[config.mk]
export PLATFORM = asap7
export DESIGN_NAME = qpi_mem_arbiter_flat
export DESIGN_NICKNAME = d
export VERILOG_FILES = /design/src/rtl/qpi_mem_arbiter_if.sv /design/src/rtl/qpi_mem_arbiter.sv /design/src/flat_wrapper.sv
export SDC_FILE = /design/constraint.sdc
export NUM_CORES = 1
export LEC_CHECK = 0
export ABC_AREA = 1
export BUFFER_PORTS_ARGS = -buffer_cell BUFx4_ASAP7_75t_R
export CORE_MARGIN = 2
export CORE_UTILIZATION = 31
export CORNER = BC
export CTS_BUF_LIST = BUFx16f_ASAP7_75t_R
export DETAILED_ROUTE_END_ITERATION = 8
export HOLD_SLACK_MARGIN = 3.0
export PLACE_DENSITY = 0.95
export SETUP_SLACK_MARGIN = 30.0
export SYNTH_ARGS = -nofsm -noshare
export SYNTH_HDL_FRONTEND = slang
export SYNTH_SLANG_ARGS = --single-unit
[constraint.sdc]
# times in ps, capacitances in fF
create_clock -name clk -period 180 [get_ports clk]
set_input_delay 36 -clock clk [delete_from_list [all_inputs] [get_ports clk]]
set_output_delay 36 -clock clk [all_outputs]
set_load 1 [all_outputs]
[src/rtl/qpi_mem_arbiter_if.sv]
// Bus bundle between NREQ QPI requesters, the round-robin arbiter and the shared downstream port.
// The arbiter connects through the slave modport; the master modport is the requesters' and adapter's view.
interface qpi_mem_arbiter_if #(
    parameter int NREQ = 2,
    parameter int AW   = 25
);
    logic [NREQ-1:0]    s_do_read;
    logic [NREQ-1:0]    s_do_write;
    logic [NREQ*AW-1:0] s_addr;
    logic [NREQ*32-1:0] s_wdata;
    logic [31:0]        s_rdata;
    logic [NREQ-1:0]    s_next_word;
    logic [NREQ-1:0]    s_is_idle;

    logic               m_do_read;
    logic               m_do_write;
    logic [AW-1:0]      m_addr;
    logic [31:0]        m_wdata;
    logic [31:0]        m_rdata;
    logic               m_next_word;
    logic               m_is_idle;

    modport slave (
        input  s_do_read, s_do_write, s_addr, s_wdata,
        output s_rdata, s_next_word, s_is_idle,
        output m_do_read, m_do_write, m_addr, m_wdata,
        input  m_rdata, m_next_word, m_is_idle
    );

    modport master (
        output s_do_read, s_do_write, s_addr, s_wdata,
        input  s_rdata, s_next_word, s_is_idle,
        input  m_do_read, m_do_write, m_addr, m_wdata,
        output m_rdata, m_next_word, m_is_idle
    );
endinterface

[src/rtl/qpi_mem_arbiter.sv]
// Round-robin arbiter sharing one QPI memory port between NREQ requesters.
// A grant lasts a whole burst and is released only after the downstream port reports idle.
module qpi_mem_arbiter #(
    parameter int NREQ = 2,
    parameter int AW   = 25
) (
    input  logic                clk,
    input  logic                rst,
    qpi_mem_arbiter_if.slave    bus,
    output logic [1:0]          owner,
    output logic                busy
);
    localparam logic [1:0] ST_IDLE  = 2'd0;
    localparam logic [1:0] ST_GRANT = 2'd1;
    localparam logic [1:0] ST_DRAIN = 2'd2;

    logic [1:0]      r_state;
    logic [1:0]      r_owner;
    logic [1:0]      r_rrPtr;

    logic [NREQ-1:0] w_req;
    logic            w_found;
    logic [1:0]      w_pick;
    logic            w_ownRead;
    logic            w_ownWrite;
    logic [AW-1:0]   w_ownAddr;
    logic [31:0]     w_ownWdata;
    logic [1:0]      w_nextPtr;
    logic            w_grant;

    assign w_req   = bus.s_do_read | bus.s_do_write;
    assign w_grant = (r_state == ST_GRANT);

    // Scan from rr_ptr upward; descending k lets the nearest requester overwrite farther ones.
    always_comb begin
        w_found = 1'b0;
        w_pick  = 2'd0;
        for (int k = NREQ - 1; k >= 0; k--) begin
            for (int i = 0; i < NREQ; i++) begin
                if (w_req[i] && (((int'(r_rrPtr) + k) % NREQ) == i)) begin
                    w_found = 1'b1;
                    w_pick  = 2'(i);
                end
            end
        end
    end

    always_comb begin
        w_ownRead  = 1'b0;
        w_ownWrite = 1'b0;
        w_ownAddr  = '0;
        w_ownWdata = '0;
        for (int i = 0; i < NREQ; i++) begin
            if (r_owner == 2'(i)) begin
                w_ownRead  = bus.s_do_read[i];
                w_ownWrite = bus.s_do_write[i];
                w_ownAddr  = bus.s_addr[i*AW +: AW];
                w_ownWdata = bus.s_wdata[i*32 +: 32];
            end
        end
    end

    assign w_nextPtr = (int'(r_owner) == NREQ - 1) ? 2'd0 : r_owner + 2'd1;

    always_ff @(posedge clk) begin
        if (rst) begin
            r_state <= ST_IDLE;
            r_owner <= 2'd0;
            r_rrPtr <= 2'd0;
        end else begin
            case (r_state)
                ST_IDLE: begin
                    if (w_found) begin
                        r_owner <= w_pick;
                        r_state <= ST_GRANT;
                    end
                end
                ST_GRANT: begin
                    if (!w_ownRead && !w_ownWrite) begin
                        r_state <= ST_DRAIN;
                        r_rrPtr <= w_nextPtr;
                    end
                end
                ST_DRAIN: begin
                    if (bus.m_is_idle) r_state <= ST_IDLE;
                end
                default: r_state <= ST_IDLE;
            endcase
        end
    end

    // Only the owner's strobes reach the port; waiting requesters see not-idle until served.
    always_comb begin
        bus.s_next_word = '0;
        bus.s_is_idle   = '0;
        for (int i = 0; i < NREQ; i++) begin
            if (r_owner == 2'(i) && r_state != ST_IDLE) begin
                bus.s_next_word[i] = w_grant & bus.m_next_word;
                bus.s_is_idle[i]   = bus.m_is_idle & (r_state == ST_DRAIN);
            end else begin
                bus.s_is_idle[i]   = ~w_req[i];
            end
        end
    end

    assign bus.m_do_read  = w_grant & w_ownRead;
    assign bus.m_do_write = w_grant & w_ownWrite;
    assign bus.m_addr     = w_ownAddr;
    assign bus.m_wdata    = w_ownWdata;
    assign bus.s_rdata    = bus.m_rdata;

    assign owner = r_owner;
    assign busy  = (r_state != ST_IDLE);
endmodule

[src/flat_wrapper.sv]
// flat-port wrapper written by rule: the top's interface ports become plain ports
module qpi_mem_arbiter_flat 
#(
    parameter int NREQ = 2,
    parameter int AW   = 25
)
  (clk, rst, owner, busy, bus_s_do_read, bus_s_do_write, bus_s_addr, bus_s_wdata, bus_s_rdata, bus_s_next_word, bus_s_is_idle, bus_m_do_read, bus_m_do_write, bus_m_addr, bus_m_wdata, bus_m_rdata, bus_m_next_word, bus_m_is_idle);
  qpi_mem_arbiter_if #(.NREQ(NREQ), .AW(AW)) bus_i ();
  input  logic clk;
  input  logic rst;
  output logic [1:0] owner;
  output logic busy;
  input wire logic [$bits(bus_i.s_do_read)-1:0] bus_s_do_read;
  input wire logic [$bits(bus_i.s_do_write)-1:0] bus_s_do_write;
  input wire logic [$bits(bus_i.s_addr)-1:0] bus_s_addr;
  input wire logic [$bits(bus_i.s_wdata)-1:0] bus_s_wdata;
  output wire logic [$bits(bus_i.s_rdata)-1:0] bus_s_rdata;
  output wire logic [$bits(bus_i.s_next_word)-1:0] bus_s_next_word;
  output wire logic [$bits(bus_i.s_is_idle)-1:0] bus_s_is_idle;
  output wire logic [$bits(bus_i.m_do_read)-1:0] bus_m_do_read;
  output wire logic [$bits(bus_i.m_do_write)-1:0] bus_m_do_write;
  output wire logic [$bits(bus_i.m_addr)-1:0] bus_m_addr;
  output wire logic [$bits(bus_i.m_wdata)-1:0] bus_m_wdata;
  input wire logic [$bits(bus_i.m_rdata)-1:0] bus_m_rdata;
  input wire logic [$bits(bus_i.m_next_word)-1:0] bus_m_next_word;
  input wire logic [$bits(bus_i.m_is_idle)-1:0] bus_m_is_idle;
  assign bus_i.s_do_read = bus_s_do_read;
  assign bus_i.s_do_write = bus_s_do_write;
  assign bus_i.s_addr = bus_s_addr;
  assign bus_i.s_wdata = bus_s_wdata;
  assign bus_s_rdata = bus_i.s_rdata;
  assign bus_s_next_word = bus_i.s_next_word;
  assign bus_s_is_idle = bus_i.s_is_idle;
  assign bus_m_do_read = bus_i.m_do_read;
  assign bus_m_do_write = bus_i.m_do_write;
  assign bus_m_addr = bus_i.m_addr;
  assign bus_m_wdata = bus_i.m_wdata;
  assign bus_i.m_rdata = bus_m_rdata;
  assign bus_i.m_next_word = bus_m_next_word;
  assign bus_i.m_is_idle = bus_m_is_idle;
  qpi_mem_arbiter #(.NREQ(NREQ), .AW(AW)) u_core (.clk(clk), .rst(rst), .bus(bus_i), .owner(owner), .busy(busy));
endmodule
==> results.rst, run 1 <==
.. list-table::
   :header-rows: 1

   * - Metric
     - Value
   * - Result of the run
     - complete, but fails checks
   * - Violations in the final reports
     - setup timing
   * - Critical path startpoint category
     - flip-flop
   * - Count of vias placed by the detailed router
     - 2611
   * - Most frequent cells in the layout
     - BUFx4, AO21x1, AND2x2
   * - CP delay by family, top
     - buffers and inverters
   * - Seq/Total Area, Yosys
     - under 10%
   * - Top cells by area, synth
     - AO21x1, AND2x2, BUFx2
   * - Wire length of the first global-routing pass
     - ~1.5 mm
   * - Post-Synthesis Mean Instance Area
     - 0.0909 um^2
   * - Dpl cells
     - about 420
   * - Maximum cell stage delay along the critical path
     - ~45 ps
   * - Worst path setup slack after routing
     - -16.1 ps
   * - Clock transition at path regs
     - roughly 5.3 ps
   * - Area added between synthesis and finish
     - 116%
   * - P per Cell Area
     - 18100 nW/um^2
   * - Number of nets in the finished design
     - roughly 540
   * - Placed cell area
     - 37.2 um^2
   * - Combined area of the multi-input logic cells
     - roughly 15 um^2
   * - Clock Tree Root
     - BUFx16f
   * - Number of warnings reported in the yosys synthesis log
     - 1
   * - Final Hold Violating Endpoints
     - 0
   * - WL/cell
     - approximately 2.4 um
   * - M3 layer wire length in the routed design
     - between 400 and 500 um
   * - Most area-hungry cell type in the Yosys netlist
     - AO21x1
   * - CP arrival
     - between 150 and 200 ps
   * - Worst r2r src
     - u_core.owner[0]
   * - Y dimension of the die
     - between 10 and 15 um
   * - Cts bufs inserted
     - 3
   * - HPWL after detailed placement
     - ~910 um
   * - Sequential standard cell area
     - roughly 1.2 um^2
   * - Worst hold slack
     - about 23 ps
   * - DRT iter0 DRCs
     - 50
   * - Synthesized flop and latch total
     - 4
   * - Number of max-slew violations in the final report
     - 0
   * - Worst Max-Slew Pin Slew
     - between 30 and 40 ps
   * - Type of the worst setup path
     - reg -> out
   * - Final WL
     - about 1.1 mm
   * - Total of endpoints with negative setup slack in the final report
     - 63
   * - Worst vdd rail ir drop
     - about 5500 uV
   * - Die width
     - 11.9 um
   * - Number of remaining DRC errors
     - 0
   * - Worst clock skew
     - approximately 0.7 ps
   * - M4 Wirelength
     - 124 um
   * - RSZ-0062 raised after global routing
     - yes
   * - # hold bufs at CTS
     - 0
   * - RePlAce Congestion
     - about 0.60
   * - Clock network latency to the later pin of the worst-skew pair
     - ~26 ps
   * - Number of nets produced by synthesis
     - 368
   * - Worst slew slack as a fraction of its limit
     - a little under 90%
   * - Post-route M2 wirelength
     - about 310 um
   * - Number of global-route vias before repair
     - 2560
   * - Class of the tightest hold or removal check
     - in -> reg
   * - Share of cells above drive strength 1
     - about 73%
   * - Fill count
     - 315
   * - Worst Reg-to-Reg Cells
     - 8
   * - Port bufs
     - roughly 190
   * - Post-route total power
     - ~760 uW
   * - CTS H-tree depth
     - 1
   * - I/O pin count
     - 252
   * - Combined area of all synthesized cells
     - 19.5 um^2
   * - Max frequency
     - slightly above 5 GHz
   * - Via-per-instance ratio
     - ~6.0
   * - Synth unique cells
     - 17
   * - Hold Path Sink
     - u_core.r_rrPtr[0]
   * - Aggregate global routing overflow
     - 0
   * - Final instance count without filler cells
     - about 440
   * - Worst-case register-to-register setup slack
     - about 18 ps
   * - Worst-path fanout max
     - 14
   * - Number of sinks handled by clock tree synthesis
     - 4
   * - Leakage power figure
     - roughly 33 nW
   * - Highest-delay cell along the critical path
     - DFFHQNx2
   * - Worst hold path depth
     - 2
   * - Post-route fraction of the period consumed by the critical path
     - 109%
   * - Startpoint of the lowest-slack hold path
     - rst
   * - Area fraction of the dominant cell type after synthesis
     - a little over a quarter
   * - Worst path buffer plus inverter count
     - 3
   * - Max cap viols
     - 0
   * - Leading cell type in the layout, fill and taps excluded
     - BUFx4
   * - Die area
     - around 140 um^2
   * - Final critical delay including setup and external delays
     - 196 ps
   * - Worst setup path startpoint
     - u_core.owner[0]
   * - Initial Util
     - between 30% and 40%
   * - Global-route total usage across every layer
     - roughly 8.5%
   * - Standard-cell row count
     - 28
   * - Max Buffers Root-to-Sink
     - 2
   * - Diode insertion count for antenna repair
     - 0
   * - Critical path endpoint category
     - output port
   * - Clock tree from TritonCTS
     - built
   * - Floorplan core area
     - between 50 and 60 um^2
   * - Critical R2R Capture
     - u_core.r_rrPtr[0]
   * - Cells after synthesis
     - roughly 210
   * - Antenna Nets Post-Route
     - 0
   * - Post-route design area
     - around 42 um^2
   * - Crit path cell chain
     - BUFx6f > BUFx12f > AND2x2 > AO21x1 > BUFx4
   * - Required arrival time at the worst endpoint
     - about 140 ps
   * - Largest net degree at the start of global routing
     - 28
   * - Number of optimization iterations in the first detailed-route pass
     - 2
-- cell usage after synthesis (all sizes together) --
cell type   n
BUF        46
NOR2        6
NAND2      10
NAND3       2
DFFHQN      4
AND2       57
OAI21       5
INV        11
OR3         2
AO21       61
AOI21       5
TIELO       1
AND3        2
OA21        2
-- cell type report --
| class | instances | share of cell area (%) |
|---|---|---|
| repair buffers | 208 | 54.3 |
| multi-input cells | 152 | 35.1 |
| well taps | 56 | 3.88 |
| flip-flops and latches | 4 | 2.88 |
| clock buffers | 3 | 2.29 |
| inverters | 11 | 1.39 |
| clock inverters | 1 | 0.104 |
| tie cells | 1 | 0.104 |
-- stage by stage --
stage                     setup TNS (ps)  setup slack, ps  util [%]
final                               -792            -16.1      71.0
after global routing               -1111            -21.9      71.0
after CTS                           -800            -15.7      68.5
after detailed placement               0             8.76      62.8
after global placement                 0             9.65      62.8
after floorplan                        0             28.1         -
-- how the worst max path moves through the flow --
stage / end / slack, ps / cells after the start
after floorplan: bus_m_addr[0] / 28 / 4
after global placement: bus_s_next_word[1] / 10 / 4
after detailed placement: bus_s_next_word[1] / 9 / 4
after CTS: bus_m_addr[24] / -16 / 5
after global routing: bus_m_do_read / -22 / 6
final: bus_m_addr[17] / -16 / 5
-- state kept, by name, indices dropped and copies added, names as in the netlist --
name,cells
u_core.r_rrPtr,1
u_core.r_state,2
u_core.owner,1
-- routing by layer --
metal	up-vias	global-route usage [%]
M6	8	1.16
M5	18	7.23
M2	1180	14.0
M4	171	3.91
M1	993	-
M3	241	16.0
M7	-	0
-- kinds of logic after synthesis --
| group | synth area share [%] |
|---|---|
| AO/OA/AOI/OAI | 34.5 |
| other | 0.225 |
| buffers and inverters | 22.1 |
| flip-flops | 6.00 |
| AND/OR/NAND/NOR | 37.2 |
-- report_power, final --
group / total [mW] / switching (mW) / internal (mW) / leakage [nW]
registers: 0.0443 / 0.00458 / 0.0397 / 0.769
clock network: 0.183 / 0.0307 / 0.152 / 0.995
logic: 0.534 / 0.177 / 0.357 / 31.3
total: 0.762 / 0.213 / 0.549 / 33.1
-- repair_timing --
item,in CTS,in global routing
setup buffers,7,2
setup endpoints to repair,68,68
gates resized for setup,30,39
pin swaps,5,9
cloned,4,2
Power figures use the tool's default switching activity.
==> run 2, diff against run 1 <==
--- a/config.mk
+++ b/config.mk
@@ -7,8 +7,10 @@
 export LEC_CHECK = 0
 export ABC_AREA = 1
 export BUFFER_PORTS_ARGS = -buffer_cell BUFx4_ASAP7_75t_R
+export CELL_PAD_IN_SITES_DETAIL_PLACEMENT = 1
+export CELL_PAD_IN_SITES_GLOBAL_PLACEMENT = 1
 export CORE_MARGIN = 2
-export CORE_UTILIZATION = 31
+export CORE_UTILIZATION = 18
 export CORNER = BC
 export CTS_BUF_LIST = BUFx16f_ASAP7_75t_R
 export DETAILED_ROUTE_END_ITERATION = 8
==> run 2 against run 1 <==
  * The run still ends with setup timing unresolved
  * Wire length increased by 10%
  * Critical path depth rose by 2
  * Cell count grew 4.4%
  * Worst setup slack lost 5.2 ps
  * First-iteration DRC count is 40% lower
  * Final area is 1.7% lower
  * Die area rose by 46%
  * Sequential share of layout area hardly changed
  * Register-to-register slack worse by 11 ps
  * Critical path type unchanged
  * Critical endpoint is now bus_m_do_read
==> results.rst, run 2 (synthesized netlist as in run 1, its figures left out) <==
.. list-table::
   :header-rows: 1

   * - Metric
     - Value
   * - Max frequency
     - 4.97 GHz (-2.6%)
   * - Die width
     - 14.4 um (+21%)
   * - RePlAce Congestion
     - 0.533 (-11%)
   * - CTS H-tree depth
     - 1 (unchanged)
   * - RSZ-0062 raised after global routing
     - yes
   * - Worst Reg-to-Reg Cells
     - 9 (+1)
   * - Post-route total power
     - 741 uW (-2.7%)
   * - Worst hold slack
     - 22.6 ps (-0.293 ps)
   * - Via-per-instance ratio
     - 5.75 (-3.9%)
   * - Pre-CTS setup slack
     - 8.77 ps (+0.0149 ps)
   * - Global-route total usage across every layer
     - 6.10% (-2.4 points)
   * - Critical path startpoint category
     - flip-flop
   * - Internal power contribution
     - 533 uW (-3.0%)
   * - Largest net degree at the start of global routing
     - 39 (+39%)
   * - Fill count
     - 726 (+130%)
   * - Critical R2R Capture
     - u_core.r_state[0]
   * - Number of optimization iterations in the first detailed-route pass
     - 3 (+1)
   * - Number of max-slew violations in the final report
     - 0 (unchanged)
   * - Number of flip-flops under the largest register name
     - 2 (unchanged)
   * - Violations in the final reports
     - setup timing
   * - Leading cell type in the layout, fill and taps excluded
     - BUFx4
   * - Part of the power in combinational logic
     - 69.3% (-0.9 points)
   * - CP arrival
     - 165 ps (+5 ps)
   * - Crit path cell chain
     - BUFx6f > INVx6 > BUFx6f > NAND2x2 > NAND2x1 > NOR2x1 > BUFx4f
   * - Worst-path fanout max
     - 5 (-9)
   * - Number of global-route vias before repair
     - 2705 (+5.7%)
   * - Worst vdd rail ir drop
     - 4600 uV (-16%)
   * - Aggregate global routing overflow
     - 0 (unchanged)
   * - Diode insertion count for antenna repair
     - 0 (unchanged)
   * - M3 layer wire length in the routed design
     - 517 um (+17%)
   * - Total of endpoints with negative setup slack in the final report
     - 64 (+1.6%)
   * - Type of the worst setup path
     - reg -> out
   * - Post-route fraction of the period consumed by the critical path
     - 112% (+2.9 points)
   * - Worst hold path depth
     - 2 (unchanged)
   * - Floorplan core area
     - 103 um^2 (+74%)
   * - Max cap viols
     - 0 (unchanged)
   * - Switching power as a share of total power
     - 28.1% (+0.21 points)
   * - Y dimension of the die
     - 14.4 um (+21%)
   * - Max Buffers Root-to-Sink
     - 2 (unchanged)
   * - Final critical delay including setup and external delays
     - 201 ps (+5.22 ps)
   * - Number of sinks handled by clock tree synthesis
     - 4 (unchanged)
   * - P per Cell Area
     - 17900 nW/um^2 (-1.0%)
   * - Wire length of the first global-routing pass
     - 1.58 mm (+8.0%)
   * - Initial Util
     - 18.9% (-14 points)
   * - Clock Tree Root
     - BUFx16f
   * - Standard-cell row count
     - 37 (+32%)
   * - Critical path endpoint category
     - output port
   * - Number of nets in the finished design
     - 536 (+0.19%)
   * - Clock network latency to the later pin of the worst-skew pair
     - 27 ps (about the same)
   * - Maximum cell stage delay along the critical path
     - 45 ps (about the same)
   * - Worst clock skew
     - 0.692 ps (-0.0105 ps)
   * - Portion of total power attributed to the clock network
     - 25.0% (+1.0 points)
   * - Worst path setup slack after routing
     - -21.3 ps (-5.22 ps)
   * - Result of the run
     - complete, but fails checks
   * - Setup TNS
     - -957 ps (-165 ps)
   * - Class of the tightest hold or removal check
     - in -> reg
   * - # hold bufs at CTS
     - 0 (unchanged)
   * - Highest-delay cell along the critical path
     - DFFHQNx2
   * - Clock tree from TritonCTS
     - built
   * - Register bank with the most flops
     - u_core.r_state
   * - Cell occurring most often along the worst timing path
     - BUFx6f
   * - Most frequent cells in the layout
     - BUFx4, AO21x1, AND2x2
   * - Seq pwr share
     - 5.8% (about the same)
   * - Area added between synthesis and finish
     - 113%
   * - Worst r2r src
     - u_core.owner[0]
   * - Cts bufs inserted
     - 3 (unchanged)
   * - HPWL after detailed placement
     - 995 um (+9.6%)
   * - Antenna Nets Post-Route
     - 0 (unchanged)
   * - WL/cell
     - 2.57 um (+5.4%)
   * - Number of remaining DRC errors
     - 0 (unchanged)
   * - Worst slew slack as a fraction of its limit
     - 89.3% (+1.0 points)
   * - Worst Max-Slew Pin Slew
     - 34.4 ps (-3.22 ps)
   * - Share of cells above drive strength 1
     - 73.8% (+0.33 points)
   * - Count of vias placed by the detailed router
     - 2618 (+0.27%)
   * - Final WL
     - 1.17 mm (+10%)
   * - Post-route M2 wirelength
     - 281 um (-8.5%)
   * - I/O pin count
     - 252 (unchanged)
   * - M4 Wirelength
     - 136 um (+9.7%)
   * - Required arrival time at the worst endpoint
     - 144 ps (about the same)
   * - Final Hold Violating Endpoints
     - 0 (unchanged)
   * - DRT iter0 DRCs
     - 30 (-40%)
   * - Worst-case register-to-register setup slack
     - 7 ps (-11 ps)
   * - Startpoint of the lowest-slack hold path
     - rst
   * - Clock transition at path regs
     - 5 ps (about the same)
   * - Port bufs
     - 186 (unchanged)
   * - Leakage power figure
     - 31.0 nW (-6.3%)
   * - Hold Path Sink
     - u_core.r_state[1]
   * - P_sw
     - 208 uW (-2.0%)
   * - Die area
     - 207 um^2 (+46%)
run 2: changes by cell type in the layout (fill, tap and decap cells not counted), sizes merged:
cell  delta
BUF      +1
run 2: what timing repair did:
item                       in CTS  in global routing
gates resized for setup         4                 28
cloned                          0                  5
setup endpoints to repair      67                 68
pin swaps                       1                 24
setup buffers                   5                  7
run 2: final cells by class:
type	instances	area (um^2)	share of cell area, %
Timing Repair Buffer	209	22.2	53.7
Clock inverter	1	0.0437	0.106
Sequential cell	4	1.18	2.86
Multi-Input combinational cell	152	14.2	34.3
Tie cell	1	0.0437	0.106
Inverter	11	0.598	1.45
Tap cell	74	2.16	5.22
Clock buffer	3	0.962	2.33
run 2: worst max-delay path by stage:
stage                               start          endpoint
after global routing      u_core.owner[0]     bus_m_do_read
after global placement    u_core.owner[0]   bus_m_wdata[29]
after detailed placement  u_core.owner[0]     bus_m_addr[0]
after CTS                 u_core.owner[0]  bus_s_is_idle[1]
final                     u_core.owner[0]     bus_m_do_read
after floorplan           u_core.owner[0]     bus_m_addr[0]
run 2: stage by stage:
| stage | std cells | util [%] | instance area, um^2 |
|---|---|---|---|
| after floorplan | 214 | - | 19.5 |
| after global placement | 434 | 36.5 | 37.6 |
| after detailed placement | 434 | 36.5 | 37.6 |
| after CTS | 443 | 38.0 | 39.1 |
| after global routing | 455 | 40.1 | 41.3 |
| final | 455 | 40.1 | 41.3 |
run 2: critical path, delay by kind of cell (launching register included):
kind          cells  cell delay (ps)
buf+inv           4               60
simple gates      3               31
flops             1               45
run 2: power by group through the flow:
stage               registers [mW]  clock network [mW]  logic (mW)
floorplan                   0.0441                   0       0.238
global placement            0.0443                   0       0.455
detailed placement          0.0445                   0       0.462
CTS                         0.0437               0.185       0.474
global route                0.0431               0.188       0.534
finish                      0.0428               0.185       0.513
run 2: metal layers:
metal	GRT usage (%)	vias up	part of all wire [%]
M5	6.91	16	19
M7	0	-	0
M1	-	995	-
M3	11.4	240	44
M4	4.03	184	12
M2	7.92	1183	24
M6	0.580	0	0.77
==> run 3, diff against run 2 <==
==> constraint.sdc (replaced) <==
# times in ps, capacitances in fF
create_clock -name clk -period 180 [get_ports clk]
set_input_delay 0 -clock clk [delete_from_list [all_inputs] [get_ports clk]]
set_output_delay 0 -clock clk [all_outputs]
set_load 0.5 [all_outputs]
==> run 3 against run 2 <==
  * The flow now finishes without violations
  * Non-clock buffer count up 30
  * Die area unchanged
  * Final area up 6.0%
  * Combinational power up 1%
  * Clock power down 2%
  * Utilization up 2.4 points
  * Global-route usage up 0.76 points
  * Clock skew down 0.075 ps
  * Wire length up 15%
  * Largest power group unchanged
  * Highest routed layer is now M5
==> results.rst, run 3 (synthesized netlist as in run 1, its figures left out) <==
.. list-table::
   :header-rows: 1

   * - Metric
     - Value
   * - Result of the run
     - finished, final reports clean
   * - Number of sinks handled by clock tree synthesis
     - 4 (unchanged)
   * - Max cap viols
     - 0 (unchanged)
   * - CTS H-tree depth
     - 1 (unchanged)
   * - Die width
     - 14.4 um (unchanged)
   * - Number of optimization iterations in the first detailed-route pass
     - 3 (unchanged)
   * - Standard-cell row count
     - 37 (unchanged)
   * - Cts bufs inserted
     - 3 (unchanged)
   * - Class of the tightest hold or removal check
     - in -> out
   * - Worst path buffer plus inverter count
     - 3 (-1)
   * - Count of vias placed by the detailed router
     - 2784 (+6.3%)
   * - Maximum cell stage delay along the critical path
     - 46 ps (about the same)
   * - Critical path endpoint category
     - output port
   * - Post-route total power
     - 743 uW (+0.32%)
   * - Pre-CTS setup slack
     - 29.5 ps (+20.8 ps)
   * - Post-route fraction of the period consumed by the critical path
     - 90.3% (-22 points)
   * - Largest net degree at the start of global routing
     - 39 (unchanged)
   * - Clock transition at path regs
     - 5 ps (about the same)
   * - Worst clock skew
     - 0.617 ps (-0.0754 ps)
   * - Required arrival time at the worst endpoint
     - 180 ps (+36 ps)
   * - Area added between synthesis and finish
     - 125%
   * - Worst vdd rail ir drop
     - 4770 uV (+3.6%)
   * - I/O pin count
     - 252 (unchanged)
   * - CP arrival
     - 163 ps (-3 ps)
   * - Die area
     - 207 um^2 (unchanged)
   * - Total of endpoints with negative setup slack in the final report
     - 0 (-100%)
   * - Number of remaining DRC errors
     - 0 (unchanged)
   * - Setup TNS
     - 0 ps (+957 ps)
   * - Clock Tree Root
     - BUFx16f
   * - Port bufs
     - 186 (unchanged)
   * - Share of cells above drive strength 1
     - 74.7% (+0.94 points)
   * - Leakage power figure
     - 32.8 nW (+5.7%)
   * - Number of global-route vias before repair
     - 2948 (+9.0%)
   * - Global-route total usage across every layer
     - 6.86% (+0.76 points)
   * - Dpl cells
     - 432 (-0.46%)
   * - Critical path startpoint category
     - flip-flop
   * - Clock tree from TritonCTS
     - built
   * - Type of the worst setup path
     - reg -> out
   * - HPWL after detailed placement
     - 949 um (-4.6%)
   * - Final WL
     - 1.35 mm (+15%)
   * - Number of flip-flops under the largest register name
     - 2 (unchanged)
   * - RSZ-0062 raised after global routing
     - yes
   * - Crit path cell chain
     - BUFx6f > BUFx6f > AND2x2 > AO21x1 > BUFx4
   * - Via-per-instance ratio
     - 5.74 (-0.24%)
   * - Clock network latency to the later pin of the worst-skew pair
     - 26 ps (about the same)
   * - Final Hold Violating Endpoints
     - 0 (unchanged)
   * - Worst slew slack as a fraction of its limit
     - 88.6% (-0.71 points)
   * - Diode insertion count for antenna repair
     - 0 (unchanged)
   * - Max frequency
     - 6.15 GHz (+24%)
   * - Wire length of the first global-routing pass
     - 1.76 mm (+11%)
   * - DRT iter0 DRCs
     - 46 (+53%)
   * - Number of nets in the finished design
     - 567 (+5.8%)
   * - CP delay by family, top
     - buffers and inverters
   * - Most frequent cells in the layout
     - BUFx4, AO21x1, AND2x2
   * - Number of max-slew violations in the final report
     - 0 (unchanged)
   * - Cell occurring most often along the worst timing path
     - BUFx6f
   * - RePlAce Congestion
     - 0.542 (+1.7%)
   * - Floorplan core area
     - 103 um^2 (unchanged)
   * - WL/cell
     - 2.78 um (+7.8%)
   * - Max Buffers Root-to-Sink
     - 2 (unchanged)
   * - Y dimension of the die
     - 14.4 um (unchanged)
   * - P per Cell Area
     - 17000 nW/um^2 (-5.3%)
   * - Leading cell type in the layout, fill and taps excluded
     - BUFx4
   * - Final instance count without filler cells
     - 485 (+6.6%)
   * - Worst Max-Slew Pin Slew
     - 36.6 ps (+2.28 ps)
   * - Worst-path fanout max
     - 9 (+4)
   * - Initial Util
     - 18.9% (unchanged)
   * - Worst path setup slack after routing
     - 17.4 ps (+38.7 ps)
   * - Aggregate global routing overflow
     - 0 (unchanged)
   * - Final critical delay including setup and external delays
     - 163 ps (-38.7 ps)
   * - Register bank with the most flops
     - u_core.r_state
   * - Antenna Nets Post-Route
     - 0 (unchanged)
   * - Highest-delay cell along the critical path
     - DFFHQNx2
==> run 3: final timing paths <==
| kind | from | slack (ps) | to | cells after the start |
|---|---|---|---|---|
| hold reg to reg | u_core.r_rrPtr[0] | 48 | u_core.r_rrPtr[0] | 3 |
| setup / recovery | u_core.owner[0] | 17 | bus_m_wdata[19] | 5 |
| setup reg to reg | u_core.owner[0] | 21 | u_core.r_state[0] | 7 |
| hold / removal | bus_m_rdata[29] | 10 | bus_s_rdata[29] | 1 |
==> run 3: what timing repair did <==
action                                  4_1_cts  5_1_grt
gates cloned                                  0        9
setup buffers                                 0        6
endpoints found under the setup margin       62       63
hold buffers                                 35        0
endpoints found under the hold margin        36        0
pin swaps                                     0       10
resized for setup                            10       34
==> run 3: layer usage <==
| layer | wire length [um] | vias to the layer above | part of all wire, % | global-route usage (%) |
|---|---|---|---|---|
| M1 | - | 1056 | - | - |
| M2 | 335 | 1256 | 25 | 8.93 |
| M3 | 591 | 278 | 44 | 12.9 |
| M4 | 148 | 194 | 11 | 4.05 |
| M5 | 271 | 0 | 20 | 8.56 |
| M6 | 0 | 0 | 0 | 0 |
| M7 | 0 | - | 0 | 0 |
==> run 3: layout make-up <==
| cell class | instances | area, um^2 |
|---|---|---|
| fill | 744 | 59.2 |
| timing repair buffer | 239 | 24.6 |
| multi-input combinational | 152 | 14.2 |
| tap | 74 | 2.16 |
| sequential | 4 | 1.18 |
| clock buffer | 3 | 0.962 |
| inverter | 11 | 0.583 |
| timing repair inverter | 1 | 0.0875 |
| tie | 1 | 0.0437 |
==> run 3: worst register-to-register path, stage delays in order (launching register included) <==
cell and delay [ps]:
DFFHQNx2 46, BUFx6f 19, BUFx12f 14, NAND2x1 14, NAND2x2 11, BUFx3 17, AO21x1 17, AOI21x1 10
==> run 3: metrics by stage <==
| step | area (um^2) | hold WS (ps) | utilization [%] |
|---|---|---|---|
| floorplan | 19.4 | -5.27 | - |
| global placement | 37.2 | 0.0104 | 36.1 |
| detailed placement | 37.2 | 0.0104 | 36.1 |
| CTS | 41.0 | 9.42 | 39.8 |
| global route | 43.8 | 10.7 | 42.5 |
| finish | 43.8 | 10.3 | 42.5 |
==> run 3: where the power goes <==
part | internal, mW | leakage, nW | switching, mW
combinational | 0.356 | 31.1 | 0.164
clock | 0.151 | 0.978 | 0.0297
sequential | 0.0392 | 0.687 | 0.00415
total | 0.546 | 32.8 | 0.198
